--- config.mk ---
export PLATFORM = asap7
export DESIGN_NAME = dsp38_mac_sequencer
export DESIGN_NICKNAME = d
export VERILOG_FILES = /design/src/rtl/dsp38_pkg.sv /design/src/rtl/dsp38_lat_cnt.sv /design/src/rtl/dsp38_mac_sequencer.sv
export SDC_FILE = /design/constraint.sdc
export NUM_CORES = 1
export LEC_CHECK = 0
export BUFFER_PORTS_ARGS = -buffer_cell BUFx4_ASAP7_75t_R
export CAP_MARGIN = 0
export CORE_ASPECT_RATIO = 1.25
export CORE_MARGIN = 2
export CORE_UTILIZATION = 35
export CORNER = BC
export CTS_CLUSTER_SIZE = 24
export DETAILED_ROUTE_END_ITERATION = 10
export MAX_ROUTING_LAYER = M5
export PLACE_DENSITY = 0.62
export SETUP_SLACK_MARGIN = 50.0
export SYNTH_ARGS = -nofsm -noshare
export SYNTH_HDL_FRONTEND = slang
export SYNTH_SLANG_ARGS = --single-unit
--- constraint.sdc ---
# times in ps, capacitances in fF
create_clock -name CLK -period 160 [get_ports CLK]
set_input_delay 40 -clock CLK [delete_from_list [all_inputs] [get_ports CLK]]
set_output_delay 40 -clock CLK [all_outputs]
set_load 0.5 [all_outputs]
--- src/rtl/dsp38_pkg.sv ---
// ----------------------------------------------------------------------------
// dsp38_pkg
// Shared definitions for logic that drives a DSP38 hard block.
//   * DSP38 port widths (A, B, Z, SHIFT_RIGHT, FEEDBACK)
//   * FEEDBACK pin encoding used by the MAC sequencer
//   * FSM state encoding for dsp38_mac_sequencer
//   * width of the pipeline-latency counter (DSP_LATENCY is 1..4)
// ----------------------------------------------------------------------------
package dsp38_pkg;

    localparam int DSP38_A_W     = 20;
    localparam int DSP38_B_W     = 18;
    localparam int DSP38_Z_W     = 38;
    localparam int DSP38_SHIFT_W = 6;
    localparam int DSP38_FB_W    = 3;
    localparam int LAT_CNT_W     = 3;

    // FEEDBACK selects what the DSP38 adds the product to. The sequencer
    // only ever accumulates onto its own Z register; LOAD_ACC handles
    // restarting the sum.
    typedef enum logic [DSP38_FB_W-1:0] {
        FB_ACCUMULATE = 3'b000
    } dsp38Feedback_e;

    typedef enum logic [1:0] {
        ST_ACCUM = 2'd0,
        ST_DRAIN = 2'd1,
        ST_HOLD  = 2'd2
    } seqState_e;

endpackage

--- src/rtl/dsp38_lat_cnt.sv ---
// ----------------------------------------------------------------------------
// dsp38_lat_cnt
// Loadable down-counter used to wait out the DSP38 pipeline.
// Ports:
//   clk_i      clock, rising edge
//   rst_ni     asynchronous active-low reset (count cleared)
//   load_i     load loadVal_i (has priority over en_i)
//   loadVal_i  value to load
//   en_i       decrement by one while non-zero
//   zero_o     count is zero
// ----------------------------------------------------------------------------
module dsp38_lat_cnt
    import dsp38_pkg::*;
#(
    parameter int WIDTH = LAT_CNT_W
) (
    input  logic             clk_i,
    input  logic             rst_ni,
    input  logic             load_i,
    input  logic [WIDTH-1:0] loadVal_i,
    input  logic             en_i,
    output logic             zero_o
);

    logic [WIDTH-1:0] cnt_q;
    logic [WIDTH-1:0] cnt_d;

    // Load wins over decrement; the count saturates at zero so a lingering
    // enable cannot wrap it around.
    always_comb begin
        cnt_d = cnt_q;
        if (load_i) begin
            cnt_d = loadVal_i;
        end else if (en_i && (cnt_q != '0)) begin
            cnt_d = cnt_q - WIDTH'(1);
        end
    end

    // Count register.
    always_ff @(posedge clk_i or negedge rst_ni) begin
        if (!rst_ni) begin
            cnt_q <= '0;
        end else begin
            cnt_q <= cnt_d;
        end
    end

    assign zero_o = (cnt_q == '0);

endmodule

--- src/rtl/dsp38_mac_sequencer.sv ---
// ----------------------------------------------------------------------------
// dsp38_mac_sequencer
// Control stage in front of a DSP38 in multiply-accumulate mode. Operand
// pairs arrive on a valid/ready stream; every NUM_TAPS pairs form one dot
// product. The block drives the DSP38 operand/control pins, waits out the
// DSP pipeline, captures Z and offers it on a valid/ready result stream.
// Ports:
//   CLK, RESET            clock (rising edge), asynchronous active-low reset
//   s_valid/s_ready       operand stream handshake
//   s_a, s_b, s_sub       multiplicand, multiplier, subtract-this-product
//   m_valid/m_ready       result stream handshake
//   m_z                   dot-product result (dsp_z bit-for-bit)
//   busy                  group in progress (first accept .. result taken)
//   dsp_a, dsp_b          DSP38 A/B operands
//   dsp_load_acc          DSP38 LOAD_ACC (first beat of a group)
//   dsp_subtract          DSP38 SUBTRACT
//   dsp_feedback          DSP38 FEEDBACK (always accumulate)
//   dsp_shift_right, dsp_round, dsp_saturate   static DSP38 settings
//   dsp_z                 DSP38 Z output
// ----------------------------------------------------------------------------
module dsp38_mac_sequencer
    import dsp38_pkg::*;
#(
    parameter int                       NUM_TAPS    = 4,
    parameter int                       DSP_LATENCY = 1,
    parameter logic [DSP38_SHIFT_W-1:0] SHIFT       = '0,
    parameter bit                       ROUND_EN    = 1'b0,
    parameter bit                       SAT_EN      = 1'b0
) (
    input  logic                     CLK,
    input  logic                     RESET,
    input  logic                     s_valid,
    output logic                     s_ready,
    input  logic [DSP38_A_W-1:0]     s_a,
    input  logic [DSP38_B_W-1:0]     s_b,
    input  logic                     s_sub,
    output logic                     m_valid,
    input  logic                     m_ready,
    output logic [DSP38_Z_W-1:0]     m_z,
    output logic                     busy,
    output logic [DSP38_A_W-1:0]     dsp_a,
    output logic [DSP38_B_W-1:0]     dsp_b,
    output logic                     dsp_load_acc,
    output logic                     dsp_subtract,
    output logic [DSP38_FB_W-1:0]    dsp_feedback,
    output logic [DSP38_SHIFT_W-1:0] dsp_shift_right,
    output logic                     dsp_round,
    output logic                     dsp_saturate,
    input  logic [DSP38_Z_W-1:0]     dsp_z
);

    localparam int                TAP_W    = (NUM_TAPS > 1) ? $clog2(NUM_TAPS) : 1;
    localparam logic [TAP_W-1:0]  LAST_TAP = TAP_W'(NUM_TAPS - 1);

    seqState_e              state_q;
    seqState_e              state_d;
    logic [TAP_W-1:0]       tapCnt_q;
    logic [TAP_W-1:0]       tapCnt_d;
    logic [DSP38_A_W-1:0]   dspA_q;
    logic [DSP38_B_W-1:0]   dspB_q;
    logic                   dspLoad_q;
    logic                   dspSub_q;
    logic [DSP38_Z_W-1:0]   mZ_q;
    logic                   mValid_q;
    logic                   busy_q;

    logic                   sReady;
    logic                   accept;
    logic                   lastBeat;
    logic                   latLoad;
    logic                   latZero;
    logic                   capture;
    logic                   resultTaken;

    // State register.
    always_ff @(posedge CLK or negedge RESET) begin
        if (!RESET) begin
            state_q <= ST_ACCUM;
        end else begin
            state_q <= state_d;
        end
    end

    // Next-state logic: a group of NUM_TAPS accepts, then the pipeline
    // drain, then hold the result until the consumer takes it.
    always_comb begin
        state_d = state_q;
        unique case (state_q)
            ST_ACCUM: if (accept && lastBeat) state_d = ST_DRAIN;
            ST_DRAIN: if (latZero)            state_d = ST_HOLD;
            ST_HOLD:  if (resultTaken)        state_d = ST_ACCUM;
            default:                          state_d = ST_ACCUM;
        endcase
    end

    // FSM outputs. Operands are only taken in ACCUM; the latency counter is
    // armed on the last accept so DRAIN ends exactly DSP_LATENCY cycles after
    // the final operand reaches dsp_a/dsp_b.
    always_comb begin
        sReady      = (state_q == ST_ACCUM);
        accept      = sReady && s_valid;
        lastBeat    = (tapCnt_q == LAST_TAP);
        latLoad     = accept && lastBeat;
        capture     = (state_q == ST_DRAIN) && latZero;
        resultTaken = (state_q == ST_HOLD) && mValid_q && m_ready;
    end

    dsp38_lat_cnt #(
        .WIDTH (LAT_CNT_W)
    ) u_lat_cnt (
        .clk_i     (CLK),
        .rst_ni    (RESET),
        .load_i    (latLoad),
        .loadVal_i (LAT_CNT_W'(DSP_LATENCY)),
        .en_i      (state_q == ST_DRAIN),
        .zero_o    (latZero)
    );

    // Tap counter wraps to zero on the last beat so the next group starts
    // with LOAD_ACC asserted.
    always_comb begin
        tapCnt_d = tapCnt_q;
        if (accept) begin
            tapCnt_d = lastBeat ? '0 : tapCnt_q + TAP_W'(1);
        end
    end

    // DSP operand/control registers. Any cycle without an accept presents a
    // zero product with LOAD_ACC low, so the DSP accumulator is left as is.
    always_ff @(posedge CLK or negedge RESET) begin
        if (!RESET) begin
            tapCnt_q  <= '0;
            dspA_q    <= '0;
            dspB_q    <= '0;
            dspLoad_q <= 1'b0;
            dspSub_q  <= 1'b0;
        end else begin
            tapCnt_q  <= tapCnt_d;
            dspA_q    <= accept ? s_a : '0;
            dspB_q    <= accept ? s_b : '0;
            dspLoad_q <= accept && (tapCnt_q == '0);
            dspSub_q  <= accept && s_sub;
        end
    end

    // Result capture and output handshake; busy spans from the first accept
    // of a group until its result has been taken.
    always_ff @(posedge CLK or negedge RESET) begin
        if (!RESET) begin
            mZ_q     <= '0;
            mValid_q <= 1'b0;
            busy_q   <= 1'b0;
        end else begin
            if (capture) begin
                mZ_q     <= dsp_z;
                mValid_q <= 1'b1;
            end else if (resultTaken) begin
                mValid_q <= 1'b0;
            end
            if (accept) begin
                busy_q <= 1'b1;
            end else if (resultTaken) begin
                busy_q <= 1'b0;
            end
        end
    end

    assign s_ready         = sReady;
    assign m_valid         = mValid_q;
    assign m_z             = mZ_q;
    assign busy            = busy_q;
    assign dsp_a           = dspA_q;
    assign dsp_b           = dspB_q;
    assign dsp_load_acc    = dspLoad_q;
    assign dsp_subtract    = dspSub_q;
    assign dsp_feedback    = FB_ACCUMULATE;
    assign dsp_shift_right = SHIFT;
    assign dsp_round       = ROUND_EN;
    assign dsp_saturate    = SAT_EN;

endmodule

==> run_results.csv, run 1 <==
group,metric,value,unit
routing,post-route-drc-count,0,
pwr,netSwitchingFraction,30.5,%
sta,hold_ws,5.57,ps
layout,multiInputGateArea,17.3,sq um
synthesis,share_of_synthesized_area_occupied_by_flip_flops_and_latches,61.7,%
routing,detailroute.via_count,4348,
floorplan,io_pins,173,
placement,portBuffers,161,
pwr,seq_pwr_share,31.7,%
grt,largest_net_degree_at_the_start_of_global_routing,34,
sta,final_worst_path_setup_slack,-19.1,ps
sta,timing.final.setup_violations,69,
sta,clock.fmax,5.58,GHz
worst_setup_path,arrival,139,ps
floorplan,rows,50,
routing,drt-initial-drc-count,73,
status,violations,"setup timing",
synthesis,yosys-top-cells-count,"DFFASRHQNx1, INVx1, AND2x2",
routing,final_antenna_violating_net_count,0,
clock_tree,insertion_delay,47,ps
synthesis,ys_ff_latch,87,
grt,grt_first_pass_wirelength,2380,um
min_path,holdCritStartpoint,"s_b[14]",
synthesis,yosys_warnings,1,
routing,detail_route.wl_per_cell,2.07,um
worst_setup_path,kind_of_start_point_of_the_critical_path,"register",
layout,seq_area,33.0,sq um
worst_setup_path,timing.critical_path.required,120,ps
routing,totalWireLength,1590,um
floorplan,die_w,15.1,um
worst_setup_path,worst_setup_path_end_kind,"output port",
sta,period_needed,179,ps
clock_tree,cts_htree_levels,3,
clock_tree,cts.path.max_buffers,2,
synthesis,synth_async_sr_flop_share,100,%
sta,timing.final.max_slew_violations,0,
worst_setup_path,timing.setup.critical_path_class,"reg -> out",
layout,insertedDiodeCount,0,
clock_tree,clock_pin_slew_worst_setup_and_hold_paths,21,ps
layout,areaGrowthSynthToFinish,69.9,%
status,outcome,"finished, violations left",
clock_tree,clock_sink_count,87,
clock_tree,cts_root_buffer,"BUFx4",
synthesis,dominantRegCellSynth,"DFFASRHQNx1",
layout,num-fill-cells,814,
sta,maxSlewHeadroom,73.0,%
worst_setup_path,setup.worst_path.start,"state_q[1]",
pwr,share_of_power_burned_in_the_clock_network,14.7,%
grt,globalRouteTotalUtil,9.20,%
routing,vias_per_cell,5.65,
grt,number_of_global_route_vias_before_repair,4327,
pwr,total_power,3.95,mW
pwr,ir_worst_vdd,15.4,mV
layout,design_area,90.8,sq um
synthesis,synth_cell_types,26,
layout,fin_nets,745,
pwr,internal_power,2.74,mW
grt,overflow,0,
worst_setup_path,path_max_fanout,3,
pwr,p_sw,1.20,mW
synthesis,netlist_top_cells_area,"DFFASRHQNx1, AND4x1, INVx1",
pwr,combinationalPowerShare,53.6,%
placement,placement.cell_area,79.3,sq um
clock_tree,cts-buffers-inserted,9,
sta,worst_clock_skew,2.45,ps
run,drv.max_cap_violation_count,0,
sta,rsz0062_at_grt,"yes",
synthesis,postSynthCellCount,354,
synthesis,netlist.area_leader.share,61.7,%
sta,setup_total_negative_slack,-730,ps
placement,place.gp.congestion,0.588,
routing,drt_pre_antenna_iters,2,
floorplan,core_area,148,sq um
layout,post_route_cells_drive_above_1_share,46.2,%
floorplan,initial_utilization,36.1,%
min_path,worstHoldPathType,"in -> reg",
pwr,cellPowerDensity,43500,nW/um^2
synthesis,yosys.area.top_type,"DFFASRHQNx1",
pwr,power_leakage,53.0,nW
floorplan,die_height,17.8,um
worst_setup_path,startpoint_of_the_worst_slack_reg_to_reg_timing_path,"state_q[1]",
floorplan,die_ar,268,sq um
clock_tree,clock_tree_from_tritoncts,"done",
placement,detailedPlacementHpwl,1130,um
synthesis,syn_area,53.5,sq um
sta,timing_hold_violations_final,0,
sta,final_min_period_over_clock_period,112,%
synthesis,post_synth.cell_area_avg,0.151,sq um
sta,worst_slew_pin_slew,86.3,ps
layout,final_core_util,61.4,%
-- critical path: stages (launching register included) --
cell and delay [ps]:
DFFASRHQNx1 48, BUFx3 19, AND2x4 14, BUFx6f 11
-- flip-flops by register name (all words and copies together) (netlist names) --
name,flops
busy,1
dsp_b,18
dsp_a,20
tapCnt_q,2
state_q,2
m_valid,1
m_z,38
u_lat_cnt.cnt_q,3
dsp_subtract,1
dsp_load_acc,1
-- cells by family after synthesis --
logic type | count (synthesis) | share of synthesized area [%]
compound gates | 47 | 8.37
xor+xnor | 1 | 0.300
buf+inv | 121 | 12.2
flops | 87 | 61.7
other cells | 2 | 0.164
simple gates | 96 | 17.3
-- power by group through the flow --
stage	clock network, mW	logic, mW	registers (mW)
CTS	0.590	1.97	1.25
floorplan	0	0.950	1.26
global placement	0	1.55	1.27
finish	0.582	2.11	1.25
global route	0.610	2.21	1.26
detailed placement	0	1.56	1.27
-- final cells by class --
class	instances	share of cell area [%]
Sequential cell	87	36.3
Inverter	88	4.35
Timing Repair Buffer	232	30.0
Tap cell	100	3.21
Clock inverter	1	0.0803
Multi-Input combinational cell	148	19.1
Clock buffer	15	2.18
Tie cell	98	4.72
-- per-layer routing --
layer  wire length (um)  global-route usage (%)  vias to the layer above  share of wire, %
M5                  127                    3.72                        0               8.0
M2                  531                    13.7                     2320                33
M1                    -                       -                     1617                 -
M6                    0                       -                        0                 0
M4                  164                    2.87                      115                10
M7                    0                       -                        -                 0
M3                  769                    14.4                      296                48
-- path summary, 6_finish.rpt --
| check | endpoint | slack [ps] | cells after the start |
|---|---|---|---|
| max in group asynchronous | m_z[8] | 85 | 3 |
| worst min-delay path | dsp_b[14] | 6 | 2 |
| worst max register to register | m_z[10] | -17 | 8 |
| worst max-delay path | s_ready | -19 | 3 |
| worst min register to register | m_z[34] | 50 | 2 |
| min in group asynchronous | dsp_a[5] | 7 | 2 |
-- cells in the final DEF (no fill, tap or decap), drive strengths merged, types with 8 or more instances in the layout --
master     count
AO21          38
TIEHI         87
INV           89
BUF          247
AND4          40
AND3           8
DFFASRHQN     87
AND2          41
TIELO         11
-- repair_timing --
item,in CTS,in global routing
pin swaps,22,9
cloned,14,4
setup endpoints to repair,168,168
hold buffers,1,0
resized for setup,128,34
setup buffers,26,10
hold endpoints to repair,2,0
-- per-stage QoR --
stage,worst slack [ps],std cells
2_1_floorplan,14.8,450
3_3_place_gp,9.60,698
3_5_place_dp,8.80,698
4_1_cts,-20.0,755
5_1_grt,-25.2,769
6_report,-19.1,769
No activity file was read; power rests on OpenSTA's default activity.
==> run 2, diff against run 1 <==
==> constraint.sdc (replaced) <==
# times in ps, capacitances in fF
create_clock -name CLK -period 200 [get_ports CLK]
set_input_delay 50 -clock CLK [delete_from_list [all_inputs] [get_ports CLK]]
set_output_delay 50 -clock CLK [all_outputs]
set_load 0.5 [all_outputs]
==> run 2 against run 1 <==
Compared with the run above:
- the flow now finishes without violations
- critical path type unchanged
- largest cell class unchanged
- highest routed layer unchanged
- utilization is 1.5 points lower
- first-iteration DRC count is 18% higher
- largest power group unchanged
- total power is 23% lower
- via count is 1.3% lower
==> run_results.csv, run 2 (same netlist as run 1, synthesis figures left out) <==
group,metric,value,unit
pwr,cellPowerDensity,34500,nW/um^2
floorplan,die_w,15.1,um
layout,layout.cells.most_common,"BUFx4",
clock_tree,clock_pin_slew_worst_setup_and_hold_paths,20,ps
routing,vias_per_cell,5.60,
routing,detailroute.via_count,4290,
grt,top_usage_layer,"M3",
worst_setup_path,timing.critical_path.required,150,ps
floorplan,core_area,148,sq um
routing,final_antenna_violating_net_count,0,
clock_tree,postCtsHoldBufs,0,
worst_setup_path,worst_setup_path_end_kind,"output port",
routing,detail_route.wl_per_cell,2.11,um
sta,worst_clock_skew,3.62,ps
clock_tree,clock_sink_count,87,
grt,globalRouteTotalUtil,9.27,%
worst_setup_path,reg2reg_slack,29,ps
placement,portBuffers,161,
layout,largest_register_ff_count,38,
floorplan,rows,50,
worst_setup_path,r2r_cells,6,
pwr,power_leakage,50.2,nW
placement,detailedPlacementHpwl,1110,um
worst_setup_path,path_max_fanout,2,
layout,finalNonFillerCells,766,
clock_tree,clock_tree_from_tritoncts,"done",
layout,fin_nets,742,
status,outcome,"finished, final reports clean",
grt,use_m2,13.1,%
layout,post_route_cells_drive_above_1_share,45.9,%
layout,most-common-layout-cells,"BUFx4, DFFASRHQNx1, TIEHIx1, INVx1, BUFx4f",
placement,placed_cells_incl_taps,687,
run,drv.max_cap_violation_count,0,
pwr,ir_worst_vdd,9.33,mV
sta,timing.final.setup_violations,0,
worst_setup_path,timing.setup.critical_path_class,"reg -> out",
worst_setup_path,kind_of_start_point_of_the_critical_path,"register",
floorplan,io_pins,173,
routing,post-route-drc-count,0,
sta,final_min_period_over_clock_period,87.6,%
sta,rsz0062_at_grt,"yes",
grt,largest_net_degree_at_the_start_of_global_routing,44,
min_path,worstHoldPathType,"in -> async",
layout,final_core_util,59.8,%
layout,areaGrowthSynthToFinish,65.6,%
layout,insertedDiodeCount,0,
clock_tree,insertion_delay,49,ps
grt,number_of_global_route_vias_before_repair,4279,
worst_setup_path,arrival,125,ps
routing,totalWireLength,1610,um
sta,maxSlewHeadroom,68.1,%
sta,timing.final.max_slew_violations,0,
floorplan,die_height,17.8,um
placement,worst_slack_after_detailed_placement,34.3,ps
placement,place.gp.congestion,0.589,
clock_tree,cts-buffers-inserted,9,
floorplan,die_ar,268,sq um
clock_tree,cts_htree_levels,3,
routing,drt_pre_antenna_iters,2,
grt,grt_first_pass_wirelength,2380,um
grt,m3_global_route_usage,14.2,%
routing,drt-initial-drc-count,86,
clock_tree,cts_root_buffer,"BUFx4",
grt,overflow,0,
sta,clock.fmax,5.71,GHz
grt,globalRoutem4Util,4.12,%
clock_tree,cts.path.max_buffers,2,
sta,timing_hold_violations_final,0,
floorplan,initial_utilization,36.1,%
sta,period_needed,175,ps
sta,final_worst_path_setup_slack,24.7,ps
sta,setup_total_negative_slack,0,ps
sta,worst_slew_pin_slew,102,ps
==> run 2: cell count changes in the layout (fill, tap and decap cells not counted), sizes merged <==
cell / previous run / this run
BUF: 247 / 245
AND3: 8 / 4
INV: 89 / 92
==> run 2: what timing repair did <==
item,4_1_cts,5_1_grt
setup buffers,34,11
resized for setup,150,44
pin swaps,7,37
setup endpoints to repair,168,168
cloned,16,2
==> run 2: report_power, final <==
part	switching (mW)	internal [mW]	leakage [nW]	total (mW)
combinational	0.640	1.01	39.2	1.65
sequential	0.0960	0.906	9.70	1.00
clock	0.230	0.171	1.28	0.401
total	0.966	2.08	50.2	3.05
==> run 2: stage by stage <==
step | hold slack [ps] | cell area, sq um | power [mW]
floorplan | 33.1 | 57.7 | 1.64
global placement | 40.0 | 75.4 | 2.16
detailed placement | 40.5 | 75.4 | 2.17
CTS | 13.7 | 85.0 | 2.92
global route | 4.77 | 88.5 | 3.16
finish | 6.69 | 88.5 | 3.05
==> run 2: routing by layer <==
layer / vias up / wire, um / part of all wire [%]
M1: 1603 / - / -
M2: 2292 / 511 / 32
M3: 286 / 779 / 48
M4: 109 / 202 / 13
M5: 0 / 119 / 7.4
M6: 0 / 0 / 0
M7: - / 0 / 0
==> run 2: path summary, 6_finish.rpt <==
check                            from        end
setup reg to reg           state_q[0]    m_z[35]
setup / recovery           state_q[1]    s_ready
min in group CLK              s_b[13]  dsp_b[13]
hold / removal                  RESET    m_z[24]
max in group asynchronous       RESET  dsp_b[11]
hold reg to reg               m_z[18]    m_z[18]
==> run 2: worst max-delay path: stages, from the launching register on <==
cell and delay (ps):
DFFASRHQNx1 45, AND2x2 20, BUFx6f 11
==> run 2: final cells by class <==
class	count	area (sq um)
Multi-Input combinational cell	144	16.1
Tie cell	98	4.29
Fill cell	800	59.5
Inverter	88	3.97
Sequential cell	87	33.0
Timing Repair Buffer	233	26.6
Tap cell	100	2.92
Clock buffer	12	1.34
Clock inverter	4	0.335
==> run 3, diff against run 2 <==
--- a/config.mk
+++ b/config.mk
@@ -14,7 +14,7 @@
 export CTS_CLUSTER_SIZE = 24
 export DETAILED_ROUTE_END_ITERATION = 10
 export MAX_ROUTING_LAYER = M5
-export PLACE_DENSITY = 0.62
+export PLACE_DENSITY = 0.69
 export SETUP_SLACK_MARGIN = 50.0
 export SYNTH_ARGS = -nofsm -noshare
 export SYNTH_HDL_FRONTEND = slang
==> run 3 against run 2 <==
Compared with the run above:
- combinational power is 5% lower
- critical path depth did not move
- clock power down 1%
- largest power group unchanged
==> run_results.csv, run 3 (same netlist as run 1, synthesis figures left out) <==
group,metric,value,unit
status,outcome,"finished, final reports clean",
layout,design_area,85.0,sq um
floorplan,die_ar,268,sq um
placement,placement.cell_area,75.5,sq um
worst_setup_path,timing.setup.critical_path_class,"reg -> out",
clock_tree,clock_tree_from_tritoncts,"done",
grt,number_of_global_route_vias_before_repair,4060,
clock_tree,cts_root_buffer,"BUFx4",
layout,layout.cells.most_common,"BUFx4",
worst_setup_path,arrival,124,ps
placement,place.gp.congestion,0.602,
layout,num-fill-cells,759,
pwr,power_leakage,44.6,nW
floorplan,io_pins,173,
sta,setup_total_negative_slack,0,ps
floorplan,rows,50,
sta,period_needed,174,ps
floorplan,die_height,17.8,um
layout,largest_register_ff_count,38,
clock_tree,cts.path.max_buffers,2,
sta,timing.final.setup_violations,0,
sta,maxSlewHeadroom,75.9,%
worst_setup_path,timing.critical_path.required,150,ps
clock_tree,clock_pin_slew_worst_setup_and_hold_paths,20,ps
routing,drt_pre_antenna_iters,4,
grt,grt_first_pass_wirelength,2170,um
layout,post_route_cells_drive_above_1_share,45.4,%
routing,drt-initial-drc-count,76,
worst_setup_path,path_max_fanout,2,
layout,fin_nets,727,
sta,worst_clock_skew,2.89,ps
layout,multiInputGateArea,14.4,sq um
sta,final_min_period_over_clock_period,86.9,%
pwr,cellPowerDensity,34800,nW/um^2
layout,seq_area,33.0,sq um
routing,final_antenna_violating_net_count,0,
routing,detail_route.wl_per_cell,2.02,um
grt,globalRouteTotalUtil,8.40,%
sta,hold_ws,5.55,ps
clock_tree,cts-buffers-inserted,9,
run,drv.max_cap_violation_count,0,
routing,vias_per_cell,5.60,
placement,detailedPlacementHpwl,1110,um
placement,portBuffers,161,
floorplan,initial_utilization,36.1,%
sta,worst_slew_pin_slew,77.0,ps
worst_setup_path,kind_of_start_point_of_the_critical_path,"register",
worst_setup_path,peak_per_stage_delay_on_the_critical_path,45,ps
routing,post-route-drc-count,0,
sta,timing.final.max_slew_violations,0,
worst_setup_path,worst_setup_path_end_kind,"output port",
layout,most-common-layout-cells,"BUFx4, DFFASRHQNx1, TIEHIx1, INVx1, BUFx4f",
sta,timing_hold_violations_final,0,
floorplan,die_w,15.1,um
layout,insertedDiodeCount,0,
worst_setup_path,crit_slowest_cell,"DFFASRHQNx1",
min_path,worstHoldPathType,"in -> async",
grt,largest_net_degree_at_the_start_of_global_routing,42,
sta,rsz0062_at_grt,"yes",
grt,overflow,0,
clock_tree,cts_htree_levels,3,
clock_tree,insertion_delay,48,ps
clock_tree,postCtsHoldBufs,0,
layout,areaGrowthSynthToFinish,58.9,%
routing,detailroute.via_count,4201,
routing,totalWireLength,1510,um
floorplan,core_area,148,sq um
pwr,ir_worst_vdd,12.4,mV
clock_tree,clock_sink_count,87,
worst_setup_path,path_cells,"AND2x2 -> BUFx6f",
sta,clock.fmax,5.75,GHz
run 3: stage by stage:
step	worst slack (ps)	cells	util [%]	power (mW)
2_1_floorplan	50.1	450	-	1.64
6_report	26.2	750	57.4	2.96
5_1_grt	20.7	750	57.4	3.06
3_5_place_dp	38.3	689	51.0	2.17
3_3_place_gp	42.6	689	51.0	2.16
4_1_cts	25.1	730	55.3	2.82
run 3: cell type report:
| type | instances | area share, % |
|---|---|---|
| Clock buffer | 11 | 1.49 |
| Sequential cell | 87 | 38.8 |
| Multi-Input combinational cell | 144 | 17.0 |
| Timing Repair Buffer | 218 | 29.1 |
| Inverter | 88 | 4.70 |
| Tap cell | 100 | 3.43 |
| Clock inverter | 4 | 0.429 |
| Tie cell | 98 | 5.05 |
run 3: power breakdown:
part	switching (mW)	total (mW)	internal, mW
combinational	0.613	1.56	0.945
sequential	0.0975	1.00	0.906
clock	0.229	0.395	0.166
run 3: repair_timing:
action,CTS,global route
gates cloned,7,8
setup buffers,19,12
pin swaps,12,7
resized for setup,124,34
endpoints found under the setup margin,166,152
run 3: critical path: cells and delay by family, from the launching register on:
family	cells	cell delay, ps
DFF	1	45
and+or+nand+nor	1	20
buffers and inverters	1	12
run 3: path summary, 6_finish.rpt:
kind	startpoint	end	slack [ps]	cells after the start
max in group asynchronous	RESET	dsp_a[8]	127	2
worst min register to register	m_z[9]	m_z[9]	50	2
worst min-delay path	RESET	dsp_b[17]	6	1
min in group CLK	s_b[4]	dsp_b[4]	17	2
worst max register to register	state_q[0]	m_z[0]	36	5
worst max-delay path	state_q[0]	s_ready	26	2
run 3: routing by layer:
metal	part of all wire [%]	GRT usage (%)	vias to the layer above	wire, um
M4	11	3.22	110	160
M5	9.6	4.13	0	145
M7	0	-	-	0
M2	33	12.1	2218	504
M1	-	-	1573	-
M6	0	-	0	0
M3	46	12.5	300	702
